`src/rtl/lfsr_arb_pkg.sv`:
```
// Shared types and constants for the LFSR arbiter slice.
// Provides the FSM state enum, the default seed and a zero-seed fixup helper.
package lfsr_arb_pkg;

  localparam int LFSR_W = 32;

  localparam logic [LFSR_W-1:0] SEED_DEFAULT = 32'h0000_0001;

  typedef enum logic [2:0] {
    ST_RST,
    ST_LOAD,
    ST_IDLE,
    ST_COLLECT,
    ST_DONE
  } state_t;

  // An all-zero seed would lock the LFSR up, so it maps to the default.
  function automatic logic [LFSR_W-1:0] seed_fix(
    input logic [LFSR_W-1:0] s
  );
    return (s == '0) ? SEED_DEFAULT : s;
  endfunction

endpackage

```
`src/rtl/rr_arbiter.sv`:
```
// Combinational round-robin picker: search starts at i_ptr+1 and wraps.
// Ports: i_req (requests), i_ptr (last winner), o_gnt (one-hot), o_idx, o_any.
module rr_arbiter
  import lfsr_arb_pkg::*;
#(
  parameter  int NREQ  = 4,
  localparam int PTR_W = $clog2(NREQ)
) (
  input  logic [NREQ-1:0]  i_req,
  input  logic [PTR_W-1:0] i_ptr,
  output logic [NREQ-1:0]  o_gnt,
  output logic [PTR_W-1:0] o_idx,
  output logic             o_any
);

  function automatic logic [PTR_W-1:0] wrap(
    input logic [PTR_W-1:0] p,
    input int               k
  );
    return PTR_W'((int'(p) + k) % NREQ);
  endfunction

  always_comb begin
    o_gnt = '0;
    o_idx = i_ptr;
    o_any = 1'b0;
    for (int k = 1; k <= NREQ; k++) begin
      if (!o_any && i_req[wrap(i_ptr, k)]) begin
        o_any                 = 1'b1;
        o_gnt[wrap(i_ptr, k)] = 1'b1;
        o_idx                 = wrap(i_ptr, k);
      end
    end
  end

endmodule

```
`src/rtl/lfsr_arbiter.sv`:
```
// Shares one serial LFSR between NREQ requesters: sequences its reset and
// seed load, grants round-robin and packs WIDTH bits into a word per grant.
// Ports: i_clk, i_reset_n (async, low); i_req/o_gnt/o_valid/o_data consumer
// side; i_seed/i_seed_wr seed update; o_lfsr_rst/o_lfsr_load/o_lfsr_seed and
// i_lfsr_bit LFSR side; o_busy high outside IDLE.
// Optional macro LFSR_ARB_RESEED_EN: automatic reseed every RESEED_COUNT words.
module lfsr_arbiter
  import lfsr_arb_pkg::*;
#(
  parameter int NREQ         = 4,
  parameter int WIDTH        = 8,
  parameter int RESEED_COUNT = 256
) (
  input  logic              i_clk,
  input  logic              i_reset_n,
  input  logic [NREQ-1:0]   i_req,
  output logic [NREQ-1:0]   o_gnt,
  output logic [NREQ-1:0]   o_valid,
  output logic [WIDTH-1:0]  o_data,
  input  logic [LFSR_W-1:0] i_seed,
  input  logic              i_seed_wr,
  output logic              o_lfsr_rst,
  output logic              o_lfsr_load,
  output logic [LFSR_W-1:0] o_lfsr_seed,
  input  logic              i_lfsr_bit,
  output logic              o_busy
);

  localparam int PTR_W  = $clog2(NREQ);
  localparam int BCNT_W = $clog2(WIDTH + 1);

  state_t             r_state, w_state_nxt;
  logic [LFSR_W-1:0]  r_seed, w_seed_nxt;
  logic [LFSR_W-1:0]  r_pend, w_pend_nxt;
  logic               r_pend_vld, w_pend_vld_nxt;
  logic [PTR_W-1:0]   r_ptr, w_ptr_nxt;
  logic [NREQ-1:0]    r_gnt, w_gnt_nxt;
  logic [NREQ-1:0]    r_valid, w_valid_nxt;
  logic [WIDTH-1:0]   r_data, w_data_nxt;
  logic [WIDTH-1:0]   r_shreg, w_shreg_nxt;
  logic [BCNT_W-1:0]  r_bcnt, w_bcnt_nxt;
  logic               r_lfsr_rst, w_lfsr_rst_nxt;
  logic               r_lfsr_load, w_lfsr_load_nxt;
  logic [LFSR_W-1:0]  r_lfsr_seed, w_lfsr_seed_nxt;
  logic               r_busy;

  logic [NREQ-1:0]    w_pick;
  logic [PTR_W-1:0]   w_pick_idx;
  logic               w_any;

`ifdef LFSR_ARB_RESEED_EN
  localparam int RCNT_W = $clog2(RESEED_COUNT + 1);
  logic [RCNT_W-1:0]  r_rcnt, w_rcnt_nxt;
`else
  localparam int unused_reseed_count = RESEED_COUNT;
`endif

  rr_arbiter #(
    .NREQ (NREQ)
  ) u_rr (
    .i_req (i_req),
    .i_ptr (r_ptr),
    .o_gnt (w_pick),
    .o_idx (w_pick_idx),
    .o_any (w_any)
  );

  always_comb begin
    w_state_nxt     = r_state;
    w_seed_nxt      = r_seed;
    w_pend_nxt      = r_pend;
    w_pend_vld_nxt  = r_pend_vld;
    w_ptr_nxt       = r_ptr;
    w_gnt_nxt       = r_gnt;
    w_valid_nxt     = '0;
    w_data_nxt      = r_data;
    w_shreg_nxt     = r_shreg;
    w_bcnt_nxt      = r_bcnt;
    w_lfsr_rst_nxt  = 1'b0;
    w_lfsr_load_nxt = 1'b0;
    w_lfsr_seed_nxt = r_lfsr_seed;
`ifdef LFSR_ARB_RESEED_EN
    w_rcnt_nxt      = r_rcnt;
`endif

    // Seed writes are parked in any state; IDLE consumes them.
    if (i_seed_wr) begin
      w_pend_nxt     = seed_fix(i_seed);
      w_pend_vld_nxt = 1'b1;
    end

    unique case (r_state)
      ST_RST: begin
        w_lfsr_rst_nxt = 1'b1;
        w_state_nxt    = ST_LOAD;
      end
      ST_LOAD: begin
        w_lfsr_load_nxt = 1'b1;
        w_lfsr_seed_nxt = r_seed;
        w_state_nxt     = ST_IDLE;
      end
      ST_IDLE: begin
        // A same-cycle write is newer than any parked one.
        if (i_seed_wr || r_pend_vld) begin
          w_seed_nxt     = i_seed_wr ? seed_fix(i_seed) : r_pend;
          w_pend_vld_nxt = 1'b0;
          w_state_nxt    = ST_LOAD;
        end else if (w_any) begin
          w_gnt_nxt   = w_pick;
          w_ptr_nxt   = w_pick_idx;
          w_bcnt_nxt  = '0;
          w_state_nxt = ST_COLLECT;
        end
      end
      ST_COLLECT: begin
        if ((r_gnt & i_req) == '0) begin
          w_gnt_nxt   = '0;
          w_state_nxt = ST_IDLE;
        end else begin
          // First sampled bit ends up in the MSB.
          w_shreg_nxt = WIDTH'({r_shreg, i_lfsr_bit});
          w_bcnt_nxt  = r_bcnt + 1'b1;
          if (r_bcnt == BCNT_W'(WIDTH - 1))
            w_state_nxt = ST_DONE;
        end
      end
      ST_DONE: begin
        w_data_nxt  = r_shreg;
        w_valid_nxt = r_gnt;
        w_gnt_nxt   = '0;
        w_state_nxt = ST_IDLE;
`ifdef LFSR_ARB_RESEED_EN
        if (r_rcnt == RCNT_W'(RESEED_COUNT - 1)) begin
          w_rcnt_nxt  = '0;
          w_seed_nxt  = {r_seed[LFSR_W-2:0], r_seed[LFSR_W-1]};
          w_state_nxt = ST_LOAD;
        end else begin
          w_rcnt_nxt = r_rcnt + 1'b1;
        end
`endif
      end
      default: w_state_nxt = ST_RST;
    endcase
  end

  always_ff @(posedge i_clk or negedge i_reset_n) begin
    if (!i_reset_n) begin
      r_state     <= ST_RST;
      r_seed      <= SEED_DEFAULT;
      r_pend      <= SEED_DEFAULT;
      r_pend_vld  <= 1'b0;
      r_ptr       <= PTR_W'(NREQ - 1);
      r_gnt       <= '0;
      r_valid     <= '0;
      r_data      <= '0;
      r_shreg     <= '0;
      r_bcnt      <= '0;
      r_lfsr_rst  <= 1'b0;
      r_lfsr_load <= 1'b0;
      r_lfsr_seed <= SEED_DEFAULT;
      r_busy      <= 1'b0;
`ifdef LFSR_ARB_RESEED_EN
      r_rcnt      <= '0;
`endif
    end else begin
      r_state     <= w_state_nxt;
      r_seed      <= w_seed_nxt;
      r_pend      <= w_pend_nxt;
      r_pend_vld  <= w_pend_vld_nxt;
      r_ptr       <= w_ptr_nxt;
      r_gnt       <= w_gnt_nxt;
      r_valid     <= w_valid_nxt;
      r_data      <= w_data_nxt;
      r_shreg     <= w_shreg_nxt;
      r_bcnt      <= w_bcnt_nxt;
      r_lfsr_rst  <= w_lfsr_rst_nxt;
      r_lfsr_load <= w_lfsr_load_nxt;
      r_lfsr_seed <= w_lfsr_seed_nxt;
      // Registered so busy reads low while reset is held.
      r_busy      <= (w_state_nxt != ST_IDLE);
`ifdef LFSR_ARB_RESEED_EN
      r_rcnt      <= w_rcnt_nxt;
`endif
    end
  end

  assign o_gnt       = r_gnt;
  assign o_valid     = r_valid;
  assign o_data      = r_data;
  assign o_lfsr_rst  = r_lfsr_rst;
  assign o_lfsr_load = r_lfsr_load;
  assign o_lfsr_seed = r_lfsr_seed;
  assign o_busy      = r_busy;

endmodule

```
`config.mk`:
```
export PLATFORM = ihp-sg13g2
export DESIGN_NAME = lfsr_arbiter
export DESIGN_NICKNAME = d
export VERILOG_FILES = /design/src/rtl/lfsr_arb_pkg.sv /design/src/rtl/rr_arbiter.sv /design/src/rtl/lfsr_arbiter.sv
export SDC_FILE = /design/constraint.sdc
export NUM_CORES = 1
export LEC_CHECK = 0
export BUFFER_PORTS_ARGS = -buffer_cell sg13g2_buf_2
export CELL_PAD_IN_SITES_DETAIL_PLACEMENT = 0
export CELL_PAD_IN_SITES_GLOBAL_PLACEMENT = 1
export CORE_MARGIN = 22
export CORE_UTILIZATION = 43
export DETAILED_ROUTE_END_ITERATION = 10
export PLACE_DENSITY_LB_ADDON = 0.1
export REMOVE_ABC_BUFFERS = 1
export SLEW_MARGIN = 20
export SYNTH_ARGS = -nofsm -noshare
export SYNTH_HDL_FRONTEND = slang
export SYNTH_HIERARCHICAL = 1
export SYNTH_SLANG_ARGS = --single-unit
export TNS_END_PERCENT = 1
```
`constraint.sdc`:
```
create_clock -name i_clk -period 1 [get_ports i_clk]
set_input_delay 0.05 -clock i_clk [delete_from_list [all_inputs] [get_ports i_clk]]
set_output_delay 0.05 -clock i_clk [all_outputs]
set_load 0.005 [all_outputs]
```
==> qor.txt, run 1 <==
PwrDens: 1500 mW/mm2
Synth Cell Area: 0.00997 mm2
Synth Warn #: 4
Outcome: finished, violations left
Reg2reg setup slack: 0.02 ns
Max-fanout violation count: 1
Drt wl/cell: 28.9 um
Total core area: 0.0230 mm2
Seq cells post-synth: 133
Cell mode on critical path: buf_2
Worst-path clk slew: 0.03 ns
Critical Path End Type: register
Drt drc: 0
Post-synth top flop: dfrbpq_1
Clock Tree Buf Depth: 3
# nets final: 662
Dpl cells: 535
Starting Density: 43.4%
Crit path required time: 1.25 ns
Post-synth top area cell: dfrbpq_1
Initial antenna violation count: 0
Peak fanout along the critical path: 7
Die area: 0.0385 mm2
Clock skew: 0.00558 ns
Fillcell total: 1131
Hold WS: 0.0257 ns
Fin cells: 625
Synth-to-Final Area Change: 34.7%
Peak supply drop: 17.6 mV
RSZ-0062 raised after global routing: yes
Synth top area cells: dfrbpq_1, mux2_1, o21ai_1
Failing checks: max-fanout violations
Cts bufs inserted: 49
Count leader, synth: dfrbpq_1
Gpl congestion: 0.531
Initial drt markers: 142
Slew headroom: 91.0%
Static leakage: 723 nW
# setup viols final: 0
Slowest-stage cell, CP: dfrbpq_1
Gr usage total: 6.57%
Total power: 20.2 mW
Worst stage delay on the critical path: 0.19 ns
First-pass GRT wire length: 28800 um
Max_cap viols: 0
WS Path Type: register to register
Minimum clock period: 0.977 ns
Fin worst setup slack: 0.0234 ns
Worst hold path type: input pin to register
Top-area cell type share of the netlist area: 65.3%
Fin. Hold Viols: 0
Antenna cells: 0
Peak Freq: 1020 MHz
Top post-synthesis cells by count: dfrbpq_1, mux2_1, o21ai_1, inv_1, nand2_1
Worst Max-Slew Pin Slew: 0.225 ns
Congestion Overflow GR: 0
# port buffers: 90
HP Start: i_req[1]
Worst-Skew Late Latency: 0.37 ns
Vias in the first global route: 4207
Root buf cell: buf_8
Routed WL: 18000 um
Pin count of the biggest net entering global routing: 17
Yosys cell types: 30
Post-CTS setup buffers: 0
I/O pins: 91
Setup TNS: 0 ns
Detail Placement HPWL: 13200 um
Die Y: 196 um
Worst hold endpoint: r_ptr[0]
Critical path, cell by cell: buf_2 -> nor2_2 -> nand4_1 -> buf_2 -> a22oi_1 -> o21ai_1
Fin crit share: 97.7%
Drt first pass iters: 4
Worst path arrival time: 1.22 ns
RR Startpoint: r_state[0]
CTS tree: built
Pre-CTS WS: -0.0640 ns
Via/cell ratio: 5.83
R2R cell count: 6
Site Rows: 40
Clock sink total: 133
Mean area per synthesized cell: 25.6 um2
Hold depth: 4
CP Launch Type: register
Max Slew Vio Count: 0
Routed via count: 3641
Number of H-tree levels: 5
Mapped Cells: 390
Share of layout cells above drive strength 1: 30.7%
Die X: 196 um
N_taps: 0
Sequential area share after synthesis: 65.3%
Reg2reg end: r_bcnt[2]
Routed Antenna Nets: 0
## logic make-up after synthesis
kind of cell	after synthesis	synth area share [%]
buffers and inverters	33	3.73
and+or+nand+nor	74	6.95
xor gates and xnor gates	1	0.146
DFF	133	65.3
muxes	109	19.8
AOI/OAI and AO/OA	40	4.00
## per-stage QoR
step,utilization (%),area [um2]
after floorplan,-,9680
after global placement,48.8,11200
after detailed placement,48.9,11200
after CTS,58.1,13400
after global routing,58.4,13400
final,58.4,13400
## worst max path at each step
| stage | startpoint | to | depth (start not counted) |
|---|---|---|---|
| after floorplan | r_state[0] | o_lfsr_seed[10] | 3 |
| after global placement | r_pend_vld | r_bcnt[3] | 5 |
| after detailed placement | i_seed_wr | r_seed[21] | 6 |
| after CTS | r_pend_vld | r_bcnt[3] | 5 |
| after global routing | r_state[0] | r_bcnt[2] | 6 |
| final | r_state[0] | r_bcnt[2] | 6 |
## layout by cell type, fill, tap and decap left out
master         count
xnor2_1            1
a22oi_1            6
o21ai_1           20
buf_8             41
a21oi_2            2
buf_4              9
a21oi_1            6
nor3_1             1
buf_2            109
a21o_2             1
nor4_2             2
buf_1             37
nor2b_1            8
and4_2             1
and2_2             1
dlygate4sd3_1     36
nand2_1           13
or2_1              5
nand2_2            2
nor4_1             6
inv_1             20
nand4_1            5
and2_1             5
nor2_1             7
nor3_2             2
nor2_2             2
mux2_1           108
dfrbpq_1         130
a221oi_1           2
buf_16            16
mux2_2             1
dfrbpq_2           3
nand2b_1           4
nand3_1            6
nand3b_1           4
a21o_1             3
## cell type report
class / instances / area (um2) / share of cell area [%]
inverters: 15 / 81.6 / 0.608
flip-flops and latches: 133 / 6520 / 48.6
repair buffers: 199 / 2160 / 16.1
clock buffers: 49 / 1500 / 11.2
multi-input cells: 224 / 3130 / 23.3
clock inverters: 5 / 27.2 / 0.203
## state kept, by name, indices dropped and copies added, names as in the netlist
register / cells
o_busy: 1
o_data: 8
o_gnt: 4
o_lfsr_load: 1
o_lfsr_rst: 1
o_lfsr_seed: 32
o_valid: 4
r_bcnt: 4
r_pend: 32
r_pend_vld: 1
r_ptr: 2
r_seed: 32
r_shreg: 8
r_state: 3
## power breakdown
group / switching, mW / internal [mW] / total, mW
clock network: 1.88 / 4.75 / 6.62
registers: 0.551 / 9.55 / 10.1
logic: 1.33 / 2.11 / 3.44
## routing by layer
layer | wire length [um] | vias to the layer above | global-route usage, % | part of all wire (%)
Metal5 | 0 | - | 0 | 0
Metal4 | 111 | 0 | 0 | 0.62
Metal3 | 7950 | 26 | 10.6 | 44
Metal2 | 9990 | 1647 | 16.3 | 55
Metal1 | - | 1968 | - | -
## what timing repair did
item / CTS / global route
pin swaps: 0 / 6
endpoints found under the setup margin: 6 / 68
hold endpoints to repair: 64 / 0
gates resized for setup: 2 / 16
hold buffers: 36 / 0
## critical path, delay by kind of cell, from the launching register on
kind / cells / cell delay, ns
simple gates: 2 / 0.23
flops: 1 / 0.19
compound gates: 2 / 0.16
buf+inv: 2 / 0.28
Note: power is estimated with default switching activity, not from simulation.
==> run 2: changes to the inputs <==
--- a/config.mk
+++ b/config.mk
@@ -12,7 +12,6 @@
 export CORE_UTILIZATION = 43
 export DETAILED_ROUTE_END_ITERATION = 10
 export PLACE_DENSITY_LB_ADDON = 0.1
-export REMOVE_ABC_BUFFERS = 1
 export SLEW_MARGIN = 20
 export SYNTH_ARGS = -nofsm -noshare
 export SYNTH_HDL_FRONTEND = slang
==> run 2 against run 1 <==
  * The flow still finishes with violations (max-fanout violations)
  * Setup slack got worse by 0.0044 ns
  * Worst hold slack got worse by 0.011 ns
  * Flip-flop and latch count unchanged
  * Register-to-register slack about the same
  * Final cell count increased by 1.4%
  * Via count increased by 1.4%
  * Sequential power about the same
  * Core utilization increased by 0.35 points
  * Clock power increased by 0.8%
  * Combinational power increased by 4%
  * Critical endpoint is now r_seed[7]
  * Largest power group unchanged
  * Highest routed layer unchanged
==> qor.txt, run 2 (synthesis gave the netlist of run 1 again) <==
Outcome: finished, violations left
Failing checks: max-fanout violations
Synth Net Count: 430
Peak supply drop: 16.5 mV (-6.3%)
Static leakage: 717 nW (-0.82%)
Placed Area: 0.0113 mm2 (+0.74%)
Synth-to-Final Area Change: 35.5%
Max Slew Vio Count: 0 (unchanged)
Cell area after layout: 0.0135 mm2 (+0.59%)
RSZ-0062 raised after global routing: yes
Max_cap viols: 0 (unchanged)
Worst Max-Slew Pin Slew: 0.260 ns (+0.0346 ns)
Gpl congestion: 0.518 (-2.5%)
Worst-Skew Late Latency: 0.37 ns (about the same)
Hold WS: 0.0143 ns (-0.0114 ns)
Total core area: 0.0230 mm2 (unchanged)
First-pass GRT wire length: 28900 um (+0.35%)
Worst path arrival time: 1.23 ns (about the same)
Routed Antenna Nets: 0 (unchanged)
Drt first pass iters: 4 (unchanged)
Clock sink total: 133 (unchanged)
Routed WL: 18600 um (+3.2%)
Fin worst setup slack: 0.0189 ns (-0.00443 ns)
Number of H-tree levels: 5 (unchanged)
# setup viols final: 0 (unchanged)
PwrDens: 1510 mW/mm2 (+0.34%)
Slew headroom: 89.6% (-1.4 points)
Die area: 0.0385 mm2 (unchanged)
Fin crit share: 98.1% (+0.44 points)
Dpl cells: 543 (+1.5%)
Routed via count: 3691 (+1.4%)
N_taps: 0 (unchanged)
Most common cell after layout, fill and taps aside: dfrbpq_1
Multi-input gate area: 0.00312 mm2 (-0.41%)
Clock Tree Buf Depth: 3 (unchanged)
Vias in the first global route: 4151 (-1.3%)
Fin cells: 634 (+1.4%)
Gr usage total: 6.67% (+0.093 points)
I/O pins: 91 (unchanged)
Pin count of the biggest net entering global routing: 17 (unchanged)
Peak Freq: 1020 MHz (-0.45%)
Crit path required time: 1.25 ns (about the same)
Peak fanout along the critical path: 7 (unchanged)
Drt drc: 0 (unchanged)
CP Launch Type: register
Initial drt markers: 166 (+17%)
Fin. Hold Viols: 0 (unchanged)
CTS tree: built
Antenna cells: 0 (unchanged)
Via/cell ratio: 5.82 (about the same)
Pre-CTS WS: -0.0837 ns (-0.0197 ns)
Minimum clock period: 0.981 ns (+0.00443 ns)
# port buffers: 90 (unchanged)
Die Y: 196 um (unchanged)
WS Path Type: register to register
Cts bufs inserted: 49 (unchanged)
Congestion Overflow GR: 0 (unchanged)
Worst hold path type: input pin to async pin
Clock skew: 0.00703 ns (+0.00145 ns)
Share of layout cells above drive strength 1: 29.7% (-1.1 points)
Critical Path End Type: register
Fillcell total: 1134 (+0.27%)
Initial antenna violation count: 0 (unchanged)
Starting Density: 43.4% (unchanged)
Site Rows: 40 (unchanged)
Die X: 196 um (unchanged)
Commonest cells after routing, fill and taps aside: dfrbpq_1, mux2_1, buf_2, buf_1, buf_8
Root buf cell: buf_8
Drt wl/cell: 29.4 um (+1.8%)
# nets final: 671 (+1.4%)
Seq. cell area: 0.00652 mm2 (about the same)
Worst-path clk slew: 0.02 ns (about the same)
Detail Placement HPWL: 13400 um (+1.2%)
Max-fanout violation count: 1 (unchanged)
==> run 2: worst max-delay path: stages, from the launching register on <==
cell	delay, ns
dfrbpq_2	0.20
or2_1	0.13
nor3_2	0.14
buf_8	0.14
buf_8	0.09
mux2_2	0.17
==> run 2: per-layer routing <==
layer	global-route usage, %	up-vias	wire length (um)
Metal1	-	1980	-
Metal2	16.6	1673	10100
Metal3	10.7	38	8340
Metal4	0	0	213
Metal5	0	-	0
==> run 2: area by class of cell <==
type	instances	area share, %
Multi-Input combinational cell	224	23.1
Timing Repair Buffer	208	16.7
Inverter	15	0.604
Sequential cell	133	48.3
Clock buffer	49	11.1
Clock inverter	5	0.201
==> run 2: power breakdown <==
part	total, mW	internal (mW)	switching, mW
clock	6.67	4.75	1.92
combinational	3.58	2.23	1.35
sequential	10.1	9.55	0.553
==> run 2: timing repair <==
item / in CTS / in global routing
endpoints found under the hold margin: 61 / 0
pin swaps: 1 / 6
endpoints found under the setup margin: 9 / 66
setup buffers: 0 / 3
resized for setup: 2 / 13
gates cloned: 0 / 0
hold buffers: 34 / 0
==> run 2: per-stage QoR <==
stage | total power, mW | setup TNS [ns] | utilization [%]
global route | 21.2 | -0.234 | 58.7
finish | 20.4 | 0 | 58.7
floorplan | 12.1 | -0.787 | -
CTS | 20.5 | -0.00589 | 58.3
detailed placement | 13.7 | -0.422 | 49.2
global placement | 13.6 | -0.00641 | 49.2
==> run 2: path summary, 6_finish.rpt <==
check | slack (ns) | endpoint | cells after the start | from
worst max-delay path | 0.02 | r_seed[7] | 5 | r_state[0]
worst min-delay path | 0.01 | r_seed[6] | 2 | i_reset_n
worst max register to register | 0.02 | r_seed[7] | 5 | r_state[0]
worst min register to register | 0.28 | r_ptr[0] | 2 | r_ptr[0]
max in group asynchronous | 0.65 | r_pend[20] | 3 | i_reset_n
min in group i_clk | 0.02 | o_gnt[0] | 6 | i_req[2]
==> run 3: changes to the inputs <==
--- a/config.mk
+++ b/config.mk
@@ -9,7 +9,7 @@
 export CELL_PAD_IN_SITES_DETAIL_PLACEMENT = 0
 export CELL_PAD_IN_SITES_GLOBAL_PLACEMENT = 1
 export CORE_MARGIN = 22
-export CORE_UTILIZATION = 43
+export CORE_UTILIZATION = 45
 export DETAILED_ROUTE_END_ITERATION = 10
 export PLACE_DENSITY_LB_ADDON = 0.1
 export SLEW_MARGIN = 20
==> constraint.sdc (replaced) <==
create_clock -name i_clk -period 1.25 [get_ports i_clk]
set_input_delay 0.0625 -clock i_clk [delete_from_list [all_inputs] [get_ports i_clk]]
set_output_delay 0.0625 -clock i_clk [all_outputs]
set_load 0.005 [all_outputs]
==> run 3 against run 2 <==
  * Maximum frequency down 11%
  * Global-route usage decreased by 0.087 points
  * The flow still finishes with violations (max-fanout violations)
  * Largest power group unchanged
  * Register-to-register slack better by 0.12 ns
==> qor.txt, run 3 (synthesis gave the netlist of run 1 again) <==
Pin count of the biggest net entering global routing: 17 (unchanged)
Vias in the first global route: 3902 (-6.0%)
Post-CTS setup buffers: 0 (unchanged)
Cell mode on critical path: buf_1
Clock skew: 0.00852 ns (+0.00149 ns)
Initial drt markers: 117 (-30%)
Fin crit share: 88.6% (-9.5 points)
Root buf cell: buf_8
Worst hold path type: input pin to register
Critical Path End Type: register
Worst stage delay on the critical path: 0.21 ns (about the same)
Hold depth: 3
Outcome: finished, violations left
Via/cell ratio: 5.95 (+2.2%)
Pre-CTS WS: 0.152 ns (+0.236 ns)
Failing checks: max-fanout violations
Worst-path clk slew: 0.02 ns (about the same)
Share of layout cells above drive strength 1: 26.5% (-3.2 points)
Antenna cells: 0 (unchanged)
Post-CTS Resized: 0 (-2)
Total power: 15.9 mW (-22%)
HP Start: i_seed_wr
Most common cell after layout, fill and taps aside: dfrbpq_1
Site Rows: 39 (-2.5%)
Clock Tree Buf Depth: 3 (unchanged)
Gpl congestion: 0.518 (about the same)
Reg2reg setup slack: 0.14 ns (+0.12 ns)
I/O pins: 91 (unchanged)
Minimum clock period: 1.11 ns (+0.127 ns)
Die X: 193 um (-1.7%)
Max_cap viols: 0 (unchanged)
Commonest cells after routing, fill and taps aside: dfrbpq_1, mux2_1, buf_2, buf_8, dlygate4sd3_1
Hold WS: 0.00726 ns (-0.00703 ns)
Starting Density: 45.6% (+2.3 points)
Routed via count: 3569 (-3.3%)
Cell area after layout: 0.0131 mm2 (-3.4%)
Cell family with most CP delay: buffers and inverters
Static leakage: 669 nW (-6.8%)
Placed Area: 0.0109 mm2 (-3.4%)
Die Y: 193 um (-1.7%)
Fin. Hold Viols: 0 (unchanged)
First-pass GRT wire length: 27100 um (-6.4%)
# nets final: 637 (-5.1%)
Clock sink total: 133 (unchanged)
N_taps: 0 (unchanged)
Setup TNS: 0 ns (unchanged)
RR Startpoint: r_state[0]
Drt wl/cell: 29.1 um (-0.92%)
Crit path required time: 1.49 ns (+0.24 ns)
# setup viols final: 0 (unchanged)
Worst-Skew Late Latency: 0.37 ns (about the same)
Congestion Overflow GR: 0 (unchanged)
Final Core Density: 59.7% (+0.97 points)
Synth-to-Final Area Change: 30.9%
Dpl cells: 510 (-6.1%)
Routed WL: 17500 um (-6.2%)
# port buffers: 90 (unchanged)
Reg2reg end: r_bcnt[2]
CP Launch Type: register
CTS tree: built
Slowest-stage cell, CP: dfrbpq_1
R2R cell count: 6 (+1)
WS Path Type: register to register
Max-fanout violation count: 1 (unchanged)
Die area: 0.0372 mm2 (-3.5%)
Cts bufs inserted: 49 (unchanged)
Drt first pass iters: 4 (unchanged)
Peak Freq: 903 MHz (-11%)
Slew headroom: 88.9% (-0.75 points)
Worst Max-Slew Pin Slew: 0.278 ns (+0.0189 ns)
Critical path, cell by cell: buf_1 -> nor2_2 -> nand4_1 -> buf_1 -> a22oi_1 -> o21ai_1
RSZ-0062 raised after global routing: no
Crit path buf inv count: 2 (unchanged)
Initial antenna violation count: 0 (unchanged)
Peak supply drop: 8.97 mV (-46%)
Drt drc: 0 (unchanged)
Fin worst setup slack: 0.142 ns (+0.123 ns)
Routed Antenna Nets: 0 (unchanged)
Peak fanout along the critical path: 7 (unchanged)
Hold_buf cts: 36 (+5.9%)
Max Slew Vio Count: 0 (unchanged)
Fin cells: 600 (-5.4%)
PwrDens: 1220 mW/mm2 (-19%)
Detail Placement HPWL: 12500 um (-6.4%)
Worst path arrival time: 1.35 ns (+0.12 ns)
Worst hold endpoint: r_pend[0]
Total core area: 0.0219 mm2 (-5.0%)
Gr usage total: 6.58% (-0.087 points)
Synth Net Count: 430 (unchanged)
Number of H-tree levels: 5 (unchanged)
run 3: metal layers:
metal | wire length (um) | track usage [%] | share of wire [%]
Metal2 | 9530 | 16.6 | 55
Metal3 | 7770 | 10.4 | 44
Metal4 | 168 | 0 | 0.96
Metal5 | 0 | 0 | 0
run 3: worst min-delay path: cells and delay by family:
| kind | cells | cell delay [ns] |
|---|---|---|
| buffers and inverters | 1 | 0.12 |
| AND/OR/NAND/NOR | 2 | 0.15 |
run 3: power breakdown:
group	total, mW	internal, mW	switching [mW]
combinational	2.52	1.54	0.974
clock	5.30	3.80	1.50
sequential	8.10	7.63	0.468
total	15.9	13.0	2.95
run 3: layout make-up:
type	instances	area [um2]
clock buffer	49	1500
clock inverter	5	27.2
fill	1055	8810
inverter	15	81.6
multi-input combinational	224	3090
sequential	133	6520
timing repair buffer	174	1840
run 3: worst max-delay path by stage:
stage                from               to  slack (ns)  cells past startpoint
6_report       r_state[0]        r_bcnt[2]        0.14                      6
5_1_grt        r_state[0]        r_bcnt[2]        0.05                      6
2_1_floorplan  r_state[0]       r_seed[10]        0.22                      5
3_3_place_gp   r_state[0]  o_lfsr_seed[30]        0.17                      5
4_1_cts        r_state[0]  o_lfsr_seed[27]        0.15                      5
3_5_place_dp   r_state[0]  o_lfsr_seed[30]        0.15                      5
